**src/rtl/hex_entry_pkg.sv**
```systemverilog
// Shared types and constants for the hex digit entry block.
package hex_entry_pkg;
  localparam int NIBBLE_W = 4;

  typedef enum logic [1:0] {
    IDLE,
    ENTRY,
    HOLD
  } state_t;
endpackage

```
**src/rtl/key_debounce.sv**
```systemverilog
// Conditions one raw active-low pushbutton: 2-flop synchronizer, stability
// counter, and a single-cycle strobe on the debounced press (1->0) edge.
module key_debounce #(
  parameter int DEBOUNCE_CYCLES = 250000
) (
  input  logic clk,
  input  logic reset,
  input  logic key_n,
  output logic level,
  output logic press
);
  localparam int CW = $clog2(DEBOUNCE_CYCLES + 1);

  logic          sync1, sync2;
  logic [CW-1:0] cnt;

  // Bring the asynchronous key into the clk domain; idle level is released (1).
  always_ff @(posedge clk) begin
    if (reset) begin
      sync1 <= 1'b1;
      sync2 <= 1'b1;
    end else begin
      sync1 <= key_n;
      sync2 <= sync1;
    end
  end

  // Accept a new level only after it has differed for DEBOUNCE_CYCLES cycles;
  // the strobe is registered so it lines up with the level flip.
  always_ff @(posedge clk) begin
    if (reset) begin
      level <= 1'b1;
      cnt   <= '0;
      press <= 1'b0;
    end else begin
      press <= 1'b0;
      if (sync2 == level) begin
        cnt <= '0;
      end else if (cnt == CW'(DEBOUNCE_CYCLES - 1)) begin
        level <= sync2;
        cnt   <= '0;
        press <= ~sync2;
      end else begin
        cnt <= cnt + CW'(1);
      end
    end
  end
endmodule

```
**src/rtl/hex_entry.sv**
```systemverilog
// Operator hex entry: digits shift in on ENTER, COMMIT presents the word to a
// downstream consumer over valid/ready, held until accepted.
module hex_entry
  import hex_entry_pkg::*;
#(
  parameter int DIGITS          = 4,
  parameter int DEBOUNCE_CYCLES = 250000
) (
  input  logic                         clk,
  input  logic                         reset,
  input  logic [NIBBLE_W-1:0]          nibble_in,
  input  logic                         key_enter_n,
  input  logic                         key_commit_n,
  output logic [NIBBLE_W*DIGITS-1:0]   value_out,
  output logic                         value_valid,
  input  logic                         value_ready,
  output logic [$clog2(DIGITS+1)-1:0]  digit_count,
  output logic [NIBBLE_W*DIGITS-1:0]   entry_digits,
  output logic                         busy
);
  localparam int W  = NIBBLE_W * DIGITS;
  localparam int CW = $clog2(DIGITS + 1);

  logic enter_strobe, commit_strobe;
  logic unused_enter_level, unused_commit_level;

  key_debounce #(.DEBOUNCE_CYCLES(DEBOUNCE_CYCLES)) u_enter (
    .clk   (clk),
    .reset (reset),
    .key_n (key_enter_n),
    .level (unused_enter_level),
    .press (enter_strobe)
  );

  key_debounce #(.DEBOUNCE_CYCLES(DEBOUNCE_CYCLES)) u_commit (
    .clk   (clk),
    .reset (reset),
    .key_n (key_commit_n),
    .level (unused_commit_level),
    .press (commit_strobe)
  );

  state_t         state_q, state_d;
  logic [W-1:0]   shift_q, shift_d;
  logic [W-1:0]   value_q, value_d;
  logic [CW-1:0]  count_q, count_d;
  logic [W-1:0]   shifted;
  logic [CW-1:0]  count_inc;

  // Shift-in result and saturating count, shared by the ENTRY paths.
  assign shifted   = (shift_q << NIBBLE_W) | W'(nibble_in);
  assign count_inc = (count_q == CW'(DIGITS)) ? count_q : count_q + CW'(1);

  // Next-state and datapath: an ENTER in the same cycle as COMMIT is applied
  // first so the committed word includes the new digit.
  always_comb begin
    state_d = state_q;
    shift_d = shift_q;
    count_d = count_q;
    value_d = value_q;
    case (state_q)
      IDLE: begin
        if (enter_strobe) begin
          shift_d = W'(nibble_in);
          count_d = CW'(1);
          if (commit_strobe) begin
            value_d = W'(nibble_in);
            state_d = HOLD;
          end else begin
            state_d = ENTRY;
          end
        end
      end
      ENTRY: begin
        if (enter_strobe) begin
          shift_d = shifted;
          count_d = count_inc;
        end
        if (commit_strobe) begin
          value_d = enter_strobe ? shifted : shift_q;
          state_d = HOLD;
        end
      end
      HOLD: begin
        // Keys are ignored while the word waits; value_out survives acceptance.
        if (value_ready) begin
          shift_d = '0;
          count_d = '0;
          state_d = IDLE;
        end
      end
      default: state_d = IDLE;
    endcase
  end

  // State and datapath registers.
  always_ff @(posedge clk) begin
    if (reset) begin
      state_q <= IDLE;
      shift_q <= '0;
      count_q <= '0;
      value_q <= '0;
    end else begin
      state_q <= state_d;
      shift_q <= shift_d;
      count_q <= count_d;
      value_q <= value_d;
    end
  end

  assign value_out    = value_q;
  assign value_valid  = (state_q == HOLD);
  assign busy         = (state_q == HOLD);
  assign digit_count  = count_q;
  assign entry_digits = shift_q;
endmodule

```
**config.mk**
```make
export PLATFORM = asap7
export DESIGN_NAME = hex_entry
export DESIGN_NICKNAME = d
export VERILOG_FILES = /design/src/rtl/hex_entry_pkg.sv /design/src/rtl/key_debounce.sv /design/src/rtl/hex_entry.sv
export SDC_FILE = /design/constraint.sdc
export NUM_CORES = 1
export LEC_CHECK = 0
export ABC_AREA = 0
export BUFFER_PORTS_ARGS = -buffer_cell BUFx4_ASAP7_75t_R
export CORE_MARGIN = 1
export CORE_UTILIZATION = 50
export CORNER = BC
export DETAILED_ROUTE_END_ITERATION = 16
export PLACE_DENSITY = 0.82
export SLEW_MARGIN = 15
export SYNTH_ARGS = -nofsm -noshare
export SYNTH_HDL_FRONTEND = slang
export SYNTH_SLANG_ARGS = --single-unit
```
**constraint.sdc**
```tcl
# times in ps, capacitances in fF
create_clock -name clk -period 400 [get_ports clk]
set_input_delay 60 -clock clk [delete_from_list [all_inputs] [get_ports clk]]
set_output_delay 60 -clock clk [all_outputs]
set_load 1 [all_outputs]
```
Word-level counts from Yosys, hierarchy flattened

Index checks and enable logic that the tools add are counted.

Logic and storage cells: 68
Output and inout port bits: 37
Register bits: 81

Equal/unequal tests: 13
Add/sub/neg operators: 3
Reductions and logical operators: 13
Bitwise operators: 7
Muxes and demuxes: 18

Operators with widths:

| operator                                                        | number |
|---|---|
| 16-bit two-way mux                                              | 6 |
| 16-bit case mux with 3 select lines                             | 1 |
| 18-bit by 1-bit adder with 18-bit output, second input constant | 2 |
| 18-bit == test, second input constant                           | 2 |
| 16-bit case mux with 2 select lines                             | 1 |
| 16-bit by 4-bit OR with 16-bit output                           | 1 |
| 3-bit two-way mux                                               | 4 |
| 3-bit OR reduction                                              | 4 |
| 3-bit case mux with 3 select lines                              | 1 |
| 2-bit two-way mux                                               | 4 |
| 2-bit by 1-bit != test with 1-bit output, second input constant | 4 |
| 1-bit inverter                                                  | 6 |
| 2-bit case mux with 3 select lines                              | 1 |
| 3-bit AND reduction                                             | 2 |
| 5-bit AND reduction                                             | 1 |
| 2-bit != test, second input constant                            | 2 |
| 2-bit AND reduction                                             | 2 |
| 4-bit AND reduction                                             | 1 |
| 3-bit by 1-bit adder with 3-bit output, second input constant   | 1 |
| 3-bit == test, second input constant                            | 1 |
| 3-bit nonzero test                                              | 1 |
| 1-bit == test                                                   | 2 |
| 2-bit by 1-bit == test with 1-bit output, second input constant | 1 |
| 2-bit == test, second input constant                            | 1 |
| 2 further kinds                                                 | 2 |

Longest topological paths before layout

Gate-level depths: netlist of run 1.

Depth in word-level cells: 4
Mapped depth: 7

Modules after synthesis

From an unflattened synthesis of run 1, not the netlist that was laid out.

Cells, all modules: 452
Area total of the unflattened synthesis: 62.038 um2

By module, submodules not included:

| module       | area each (um2) | cells an instance | times used |
|---|---|---|---|
| key_debounce | 16.811          | 115               | 2 |
| hex_entry    | 28.416          | 222               | 1 |

Least setup slack after synthesis of run 1

OpenSTA, ideal clock, no wires.

Kind: register to register
Start point: reg u_enter.cnt[0]
End point: reg u_enter.cnt[15]
Data required time: 385.1 ps
Library setup time: 14.9 ps
Stages on the path, launching flop included: 6
Clock period less this slack: 218.5 ps
Buffers on the path: 0
Data arrival time: 203.6 ps
Path slack: 181.5 ps
Cells stage by stage: DFFHQNx1 > OR5x1 > OR5x1 > OR3x1 > XOR2x2 > AND2x4

Word-level cells in the longest chain between the ends: 2
Elaborated cells on any way between the ends: 3

Ends and longest elaborated chain:

| item                                                                             | line               | RTL |
|---|---|---|
| from (decl)                                                                      | key_debounce.sv:15 | `logic [CW-1:0] cnt;` |
| from (signal assigned)                                                           | key_debounce.sv:44 | `cnt <= cnt + CW'(1);` |
| branches (longest 2 deep; another with 18-bit by 1-bit adder with 18-bit output) | -                  |  |

Parallel ways; which one is timed is not known.
A chain may end at the register's enable or synchronous reset.

Worst setup path in the final report of run 1

Start point: reg u_enter.press
End point: reg value_q[12], in the netlist value_out[12]

Word-level cells in the longest chain between the ends: 3
Elaborated cells on any way between the ends: 5

Ends and longest elaborated chain:

| item                                | line               | RTL |
|---|---|---|
| from (decl)                         | key_debounce.sv:10 | `output logic press` |
| from (signal assigned)              | key_debounce.sv:42 | `press <= ~sync2;` |
| 16-bit two-way mux                  | -                  |  |
| 16-bit two-way mux                  | hex_entry.sv:79    | `if (commit_strobe) begin` |
| 16-bit case mux with 2 select lines | hex_entry.sv:61    | `case (state_q)` |
| to (signal assigned)                | hex_entry.sv:107   | `value_q <= value_d;` |
| to (decl)                           | hex_entry.sv:45    | `logic [W-1:0] value_q, value_d;` |

Several ways; a longest one is shown, not always the timed one. The select of a mux whose other input is x is not followed.

==> flow_summary.ini, run 1 <==
[run_status]
outcome = finished clean

[logic_synthesis]
syn_area_per_cell_um2 = 0.130
yosysWarnings = 1
synth_area_um2 = 52.1
synthCells = 402
ys_seq_area_share_pct = 45.4
ys_types = 29
syn-num-nets = 411
ys_ff_latch = 81

[sta]
fin_crit_ps = 255
setup_tns_ps = 0
fin_skew_ps = 4.11
finalHoldViolCount = 0
tightest_slew_ps = 198
fmax_mhz = 3920
maxSlewHeadroom_pct = 38.2
finalCritPeriodShare_pct = 63.8
finalSetupViolCount = 0
drv_slew = 0
rsz0062_at_grt = no

[clocking]
clockBufferDepth = 2
hold_buffers = 0
cts-root-buf = BUFx2
cts_tree = done
cts_made_buffers = 9
clock-sinks = 81
cts_setup_buffers = 0
clk_latency_ps = 47
clk_pin_slew_ps = 27
h-tree-depth = 3
cts.repair.resized = 0

[layout]
final_nets = 450
drive_gt1_share_pct = 34.2
multi_input_area_um2 = 25.0
layout_common_cells = DFFHQNx1, NAND2x1, INVx1, BUFx4, AND3x1
regArea_um2 = 23.6
diodes = 0
final_common_cell = DFFHQNx1
syn_to_final_growth_pct = 13.1
fill_cells = 528
design_area_um2 = 58.9

[hold_path]
hp-class = input port to flop
holdPathEnd = u_commit.sync1$_SDFF_PP1_
hold_depth = 2
worstHoldStart = key_commit_n

[pwr]
power_density_nw_per_um2 = 8250
p_leak_nw = 38.8
irDropWorstVdd_v = 0.00315

[critical_path]
cp_data_required_time_ps = 439
path_class = flop to flop
cp-end-kind = flop
r2r-start = u_enter.press$_SDFF_PP0_
cp-start-kind = flop
rr_endpoint = value_out[12]$_SDFFE_PP0P_
cp_max_fo = 32
rr_worst_depth = 4
r2r_setup_slack_ps = 145
crit_arrival_ps = 294

[global_routing]
grt_usage_pct = 7.10
grt-ovfl-total = 0
grt_pass1_vias = 3281
grt_pass1_wl_um = 1430
grt_start_max_net_pins = 38

[placement]
gp_congestion = 0.540
hpwl_um = 605
dpl_cell_area_um2 = 57.6
io_buffer_count = 45

[routing]
drtIter0Drc = 118
ant_nets = 0
drt_wl_total_um = 844
vias_per_cell = 6.65
vias = 3443
wl_per_cell_um = 1.63
drc = 0
first_pass_iters = 4

[die]
die_h_um = 12.2
ios = 46
rows = 37
die-area_um2 = 149
start_util_pct = 51.4
coreArea_um2 = 101
die_w_um = 12.2

[job]
maxCapViolCount = 0
[routing by layer]
metal / GRT usage, % / vias to the layer above / wire length, um
M7: 0 / - / 0
M3: 13.9 / 160 / 412
M1: - / 1425 / -
M2: 15.8 / 1827 / 339
M6: 0 / 0 / 0
M5: 3.10 / 0 / 30
M4: 2.11 / 31 / 62
[cells in the mapped netlist]
cell	instances	area share, %
DFFHQNx1	81	45
NAND2x1	62	10
INVx1	49	4.1
AND3x1	33	5.5
OA211x2	31	6.9
AND2x2	22	3.7
OR3x1	18	3.0
OA21x2	16	3.1
BUFx2	15	2.1
OR2x2	13	2.2
AND4x1	10	2.0
AO21x1	9	1.5
NOR2x1	9	1.5
OR4x1	5	0.98
OR5x1	5	1.1
AOI22x1	3	0.84
OAI21x1	3	0.67
XNOR2x2	3	0.92
XOR2x2	3	0.92
BUFx3	2	0.34
NOR3x1	2	0.62
AND2x4	1	0.28
AND3x2	1	0.20
AND4x2	1	0.22
AO33x2	1	0.28
AOI211x1	1	0.34
AOI21x1	1	0.22
OR4x2	1	0.22
XNOR2x1	1	0.34
[logic make-up (layout without fill, tap and decap cells)]
kind of cell | count (synthesis) | after routing | share of synthesized area [%]
simple gates | 183 | 183 | 32.0
flops | 81 | 81 | 45.4
buf+inv | 66 | 108 | 6.55
compound gates | 65 | 65 | 13.9
xor+xnor | 7 | 7 | 2.18
[worst max-delay path by stage]
stage | from | to | slack (ps) | cells past startpoint
floorplan | u_enter.cnt[0]$_SDFF_PP0_ | u_enter.cnt[15]$_SDFF_PP0_ | 181 | 5
global placement | u_enter.press$_SDFF_PP0_ | value_out[10]$_SDFFE_PP0P_ | 155 | 4
detailed placement | u_enter.press$_SDFF_PP0_ | value_out[12]$_SDFFE_PP0P_ | 151 | 4
CTS | u_enter.press$_SDFF_PP0_ | value_out[12]$_SDFFE_PP0P_ | 150 | 4
global route | u_enter.press$_SDFF_PP0_ | value_out[7]$_SDFFE_PP0P_ | 138 | 4
finish | u_enter.press$_SDFF_PP0_ | value_out[12]$_SDFFE_PP0P_ | 145 | 4
[where the power goes]
| part | switching, W | internal, W |
|---|---|---|
| registers | 0.000000945 | 0.000304 |
| clock network | 0.000101 | 0.0000697 |
| logic | 0.00000567 | 0.00000442 |
| total | 0.000108 | 0.000378 |
[state kept, by name, indices dropped and copies added (netlist names)]
| name | cells |
|---|---|
| u_enter.level | 1 |
| value_out | 16 |
| u_commit.cnt | 18 |
| u_commit.sync1 | 1 |
| u_commit.press | 1 |
| u_enter.press | 1 |
| state_q | 2 |
| u_enter.sync2 | 1 |
| u_enter.cnt | 18 |
| u_commit.sync2 | 1 |
| entry_digits | 16 |
| u_commit.level | 1 |
| digit_count | 3 |
| u_enter.sync1 | 1 |
[area by class of cell]
class / instances / area share (%)
multi-input cells: 255 / 42.5
flip-flops and latches: 81 / 40.1
repair buffers: 45 / 7.80
well taps: 74 / 3.66
inverters: 49 / 3.64
clock buffers: 12 / 2.03
clock inverters: 2 / 0.248
[worst max-delay path: stages (launching register included)]
cell and delay, ps:
DFFHQNx1 67, AND2x2 32, OR3x1 85, NAND2x1 27, OA211x2 23
[metrics by stage]
step / setup WS [ps] / hold WS [ps] / power [W] / std cells / utilization [%]
floorplan: 181 / 30.4 / 0.000324 / 402 / -
global placement: 155 / 30.5 / 0.000327 / 504 / 56.8
detailed placement: 151 / 30.6 / 0.000327 / 504 / 56.8
CTS: 150 / 28.8 / 0.000487 / 518 / 58.1
global route: 138 / 25.8 / 0.000498 / 518 / 58.1
finish: 145 / 30.4 / 0.000486 / 518 / 58.1
Note: power is estimated with default switching activity, not from simulation.
==> run 2, diff against run 1 <==
--- a/config.mk
+++ b/config.mk
@@ -5,13 +5,13 @@
 export SDC_FILE = /design/constraint.sdc
 export NUM_CORES = 1
 export LEC_CHECK = 0
-export ABC_AREA = 0
+export ABC_AREA = 1
 export BUFFER_PORTS_ARGS = -buffer_cell BUFx4_ASAP7_75t_R
 export CORE_MARGIN = 1
 export CORE_UTILIZATION = 50
 export CORNER = BC
 export DETAILED_ROUTE_END_ITERATION = 16
-export PLACE_DENSITY = 0.82
+export PLACE_DENSITY = 0.81
 export SLEW_MARGIN = 15
 export SYNTH_ARGS = -nofsm -noshare
 export SYNTH_HDL_FRONTEND = slang
==> constraint.sdc (replaced) <==
# times in ps, capacitances in fF
create_clock -name clk -period 245 [get_ports clk]
set_input_delay 36.75 -clock clk [delete_from_list [all_inputs] [get_ports clk]]
set_output_delay 36.75 -clock clk [all_outputs]
set_load 1 [all_outputs]
==> run 2 against run 1 <==
  * Setup slack got worse by 100 ps
  * Routed wire length rose by 25%
  * Highest routed layer unchanged
  * Synthesized area rose by 23%
  * Non-clock buffer count rose by 8
  * Hold slack got worse by 23 ps
  * Critical path depth did not move
  * Die area rose by 19%
  * First-iteration DRC count fell by 47%
  * Count of clock-buffer cells in the layout rose by 2
  * Final area rose by 22%
==> flow_summary.ini, run 2 <==
[run_status]
outcome = finished clean

[clocking]
clk_latency_ps = 47
clk_pin_slew_ps = 19
cts.repair.resized = 0
clock-sinks = 81
hold_buffers = 0
clockBufferDepth = 2
cts_made_buffers = 9
cts-root-buf = BUFx4
cts_tree = done
h-tree-depth = 3
cts_setup_buffers = 0

[layout]
regArea_um2 = 23.6
fill_cells = 636
final_nets = 571
design_area_um2 = 72.1
syn_to_final_growth_pct = 12.3
layout_common_cells = INVx1, DFFHQNx1, NOR2x1, OA21x2, BUFx4
drive_gt1_share_pct = 31.5
multi_input_area_um2 = 35.0
layout.cells.non_filler = 647
final_common_cell = INVx1
largest_registers = u_commit.cnt: 18 flops, u_enter.cnt: 18 flops
diodes = 0

[global_routing]
grt_start_max_net_pins = 29
grt_usage_pct = 7.65
grt_pass1_wl_um = 1800
grt-ovfl-total = 0
grt_pass1_vias = 4067

[routing]
drt_wl_total_um = 1060
m3_length_um = 532
ant_nets = 0
wl_m4_um = 79
wl_m2_um = 426
vias_per_cell = 6.46
drc = 0
first_pass_iters = 2
drtIter0Drc = 62
wl_per_cell_um = 1.63
vias = 4180

[critical_path]
cp_data_required_time_ps = 208
crit_arrival_ps = 163
cp-end-kind = output port
crit_start = state_q[1]$_SDFFE_PP0P_
crit_top_cell = INVx1
slowest_stage = DFFHQNx1
r2r_setup_slack_ps = 46
slowest_delay_ps = 49
cp-start-kind = flop
cp_max_fo = 5
critPathBufInv = 3
cp_cell_sequence = INVx1 > NAND2x1 > INVx1 > BUFx4
r2r-start = state_q[0]$_SDFFE_PP0P_
path_class = flop to output port
path_delay_family = buffers and inverters

[logic_synthesis]
ys_ff_latch = 81
synthArstFlopShare_pct = 0
syn-num-nets = 529
synth.most_common_cell = INVx1
synth_common_cells = INVx1, DFFHQNx1, NOR2x1
ys_seq_area_share_pct = 36.8
synth_area_um2 = 64.2
yosysWarnings = 1
synth_flop_cell = DFFHQNx1
yosysTopAreaCell = DFFHQNx1
syn_area_per_cell_um2 = 0.124
ys_types = 25
synth_area_leaders = DFFHQNx1, OA21x2, NOR2x1
synthCells = 520
post-synth-top-area-fraction_pct = 36.8

[hold_path]
hp-class = input port to flop
worstHoldStart = reset

[placement]
dpl_cell_area_um2 = 70.1
gp_congestion = 0.508
place_inst = 633
io_buffer_count = 45
hpwl_um = 804

[pwr]
irDropWorstVdd_v = 0.00550
design_power_total_w = 0.000906
power_density_nw_per_um2 = 12600
p_leak_nw = 47.5

[sta]
fmax_mhz = 5010
drv_slew = 0
setup_tns_ps = 0
finalSetupViolCount = 0
rsz0062_at_grt = no
maxSlewHeadroom_pct = 73.6
tightest_slew_ps = 84.5
fin_skew_ps = 3.05
finalHoldViolCount = 0
fin_crit_ps = 200
finalCritPeriodShare_pct = 81.5

[die]
coreArea_um2 = 125
die_w_um = 13.3
die_h_um = 13.3
start_util_pct = 51.4
ios = 46
rows = 41
die-area_um2 = 178

[job]
maxCapViolCount = 0
-- run 2: worst paths after layout --
kind                                        end  depth (start not counted)
setup / recovery                           busy                          4
hold / removal      digit_count[2]$_SDFFE_PP0P_                          2
setup reg to reg  entry_digits[12]$_SDFFE_PP0P_                          6
hold reg to reg        u_enter.sync2$_SDFF_PP1_                          1
-- run 2: cell families after synthesis --
logic type      after synthesis  synth area share (%)
compound gates              128                  21.0
flops                        81                  36.8
xor+xnor                     16                  3.99
simple gates                190                  29.5
buf+inv                     105                  8.69
-- run 2: where the power goes --
group	total [W]	leakage (nW)	internal [W]	switching (W)
clock	0.000385	1.77	0.000216	0.000168
combinational	0.0000227	32.5	0.00000926	0.0000134
sequential	0.000498	13.2	0.000497	0.00000136
total	0.000906	47.5	0.000722	0.000183
-- run 2: final cells by class --
| class | instances | area share (%) |
|---|---|---|
| multi-input cells | 334 | 48.6 |
| flip-flops and latches | 81 | 32.7 |
| repair buffers | 53 | 7.50 |
| inverters | 83 | 5.03 |
| well taps | 82 | 3.31 |
| clock buffers | 14 | 2.85 |
-- run 2: worst reg2reg max path, stage by stage, from the launching register on --
cell	delay, ps
DFFHQNx1	48
INVx1	20
OA21x2	21
NOR2x1	34
BUFx3	39
NOR2x1	14
OA21x2	17
-- run 2: through the flow --
| step | hold WS, ps | utilization [%] | worst slack (ps) |
|---|---|---|---|
| 2_1_floorplan | 30.4 | - | 58.8 |
| 5_1_grt | 4.70 | 57.7 | 36.2 |
| 6_report | 7.29 | 57.7 | 45.2 |
| 3_3_place_gp | 30.4 | 56.1 | 47.5 |
| 3_5_place_dp | 30.9 | 56.1 | 42.3 |
| 4_1_cts | 5.81 | 57.7 | 44.1 |
-- run 2: routing by layer --
metal | track usage [%] | part of all wire (%)
M2 | 16.9 | 40
M3 | 16.0 | 50
M4 | 2.62 | 7.5
M5 | 1.69 | 1.7
M6 | 0 | 0
M7 | 0 | 0
==> run 3, diff against run 2 <==
==> constraint.sdc (replaced) <==
# times in ps, capacitances in fF
create_clock -name clk -period 190 [get_ports clk]
set_input_delay 28.5 -clock clk [delete_from_list [all_inputs] [get_ports clk]]
set_output_delay 28.5 -clock clk [all_outputs]
set_load 1 [all_outputs]
==> run 3 against run 2 <==
  * Hold slack got worse by 4.7 ps
  * Global-route usage up 0.091 points
  * Non-clock buffer count rose by 29
  * Sequential cell count unchanged
==> flow_summary.ini, run 3 (synthesized netlist as in run 2, its figures left out) <==
[run_status]
outcome = finished clean

[layout]
largest_registers = u_commit.cnt: 18 flops, u_enter.cnt: 18 flops
final_common_cell = INVx1
layout_common_cells = INVx1, DFFHQNx1, NOR2x1, OA21x2, BUFx4
layout.cells.non_filler = 677
syn_to_final_growth_pct = 15.2
drive_gt1_share_pct = 35.0
diodes = 0
final_nets = 600

[routing]
drtIter0Drc = 35
first_pass_iters = 2
wl_m4_um = 70
vias = 4213
wl_per_cell_um = 1.58
drt_wl_total_um = 1070
wl_m2_um = 439
ant_nets = 0
drc = 0
m3_length_um = 543
vias_per_cell = 6.22

[sta]
tightest_slew_ps = 68.3
fmax_mhz = 5480
finalCritPeriodShare_pct = 96.1
maxSlewHeadroom_pct = 78.7
rsz0062_at_grt = no
fin_skew_ps = 3.40
setup_tns_ps = 0
drv_slew = 0
fin_crit_ps = 183
finalSetupViolCount = 0
finalHoldViolCount = 0

[critical_path]
cp_cell_sequence = INVx1 > NAND2x1 > INVx1 > BUFx4
crit_top_cell = INVx1
crit_arrival_ps = 154
cp_max_fo = 3
cp-start-kind = flop
slowest_stage = DFFHQNx1
path_delay_family = buffers and inverters
rr_endpoint = u_commit.cnt[15]$_SDFF_PP0_
cp_data_required_time_ps = 162
rr_worst_depth = 8
r2r_setup_slack_ps = 9
critPathBufInv = 3
path_class = flop to output port
r2r-start = u_commit.cnt[0]$_SDFF_PP0_
cp-end-kind = output port
cp.depth = 4
slowest_delay_ps = 42

[job]
maxCapViolCount = 0

[clocking]
cts_made_buffers = 9
h-tree-depth = 3
cts-root-buf = BUFx4
clk_pin_slew_ps = 18
clockBufferDepth = 2
clock-sinks = 81
cts_tree = done
clk_latency_ps = 47

[pwr]
power.share.switching_pct = 22.8
seq_power_share_pct = 62.2
p_clk_share_pct = 34.5
pwr-share-comb_pct = 3.2
irDropWorstVdd_v = 0.00817
p_leak_nw = 50.5
p_int_w = 0.000797
power_density_nw_per_um2 = 14000
p_switching_w = 0.000235

[global_routing]
grt_pass1_vias = 4246
grt_pass1_wl_um = 1850
grt-ovfl-total = 0
grt_usage_pct = 7.74
grt_start_max_net_pins = 27

[hold_path]
hold_depth = 3
hp-class = input port to flop
holdPathEnd = entry_digits[3]$_SDFFE_PP0P_
worstHoldStart = nibble_in[3]

[die]
die_h_um = 13.3
coreArea_um2 = 125
rows = 41
ios = 46
die_w_um = 13.3
start_util_pct = 51.4
die-area_um2 = 178

[placement]
hpwl_um = 840
place_inst = 657
io_buffer_count = 45
gp_congestion = 0.509
run 3: cell types whose count changed in the layout (fill, tap and decap cells not counted), sizes merged:
cell,before,now
INV,83,86
BUF,67,94
run 3: worst max path at each step:
| stage | from | endpoint | slack, ps |
|---|---|---|---|
| after floorplan | u_enter.cnt[0]$_SDFF_PP0_ | u_enter.cnt[17]$_SDFF_PP0_ | 4 |
| after global placement | u_commit.cnt[0]$_SDFF_PP0_ | u_commit.cnt[14]$_SDFF_PP0_ | 14 |
| after detailed placement | u_commit.cnt[0]$_SDFF_PP0_ | u_commit.cnt[15]$_SDFF_PP0_ | 10 |
| after CTS | state_q[1]$_SDFFE_PP0P_ | value_valid | 8 |
| after global routing | state_q[1]$_SDFFE_PP0P_ | value_valid | 0.02 |
| final | state_q[1]$_SDFFE_PP0P_ | busy | 7 |
run 3: timing repair:
| item | in CTS | in global routing |
|---|---|---|
| hold buffers | 2 | 3 |
| setup buffers | 0 | 0 |
| resized for setup | 0 | 0 |
| hold endpoints to repair | 2 | 5 |
| setup endpoints to repair | 0 | 0 |
run 3: layout make-up:
type / instances / area [um2]
tap: 82 / 2.39
clock buffer: 12 / 1.14
clock inverter: 3 / 0.219
inverter: 83 / 3.63
fill: 639 / 50.9
sequential: 81 / 23.6
timing repair buffer: 82 / 7.99
multi-input combinational: 334 / 35.0
run 3: stage by stage:
step                setup WS, ps  hold slack, ps  utilization, %  area [um2]  total power, W
floorplan                   3.77            30.4               -        64.2        0.000687
global placement            14.4            31.3            57.9        72.3        0.000698
detailed placement          9.82            31.2            57.9        72.3        0.000699
CTS                         7.53           0.444            59.1        73.8         0.00104
global route              0.0152           0.504            59.2        74.0         0.00106
finish                      7.50            2.55            59.2        74.0         0.00103
run 3: power groups by stage:
stage | logic (W) | registers (W) | clock network (W)
detailed placement | 0.0000313 | 0.000667 | 0
CTS | 0.0000322 | 0.000643 | 0.000363
global route | 0.0000350 | 0.000642 | 0.000380
floorplan | 0.0000203 | 0.000667 | 0
finish | 0.0000334 | 0.000643 | 0.000357
global placement | 0.0000311 | 0.000667 | 0
run 3: metal layers:
| layer | track usage, % | part of all wire, % | vias up |
|---|---|---|---|
| M7 | 0 | 0 | - |
| M6 | 0 | 0 | 0 |
| M5 | 2.04 | 1.8 | 0 |
| M4 | 2.04 | 6.5 | 23 |
| M3 | 16.2 | 51 | 155 |
| M2 | 17.3 | 41 | 2245 |
| M1 | - | - | 1790 |
run 3: tightest hold or removal path, cell delays in order:
cell and delay (ps):
BUFx4 17, AOI21x1 9, AOI21x1 7
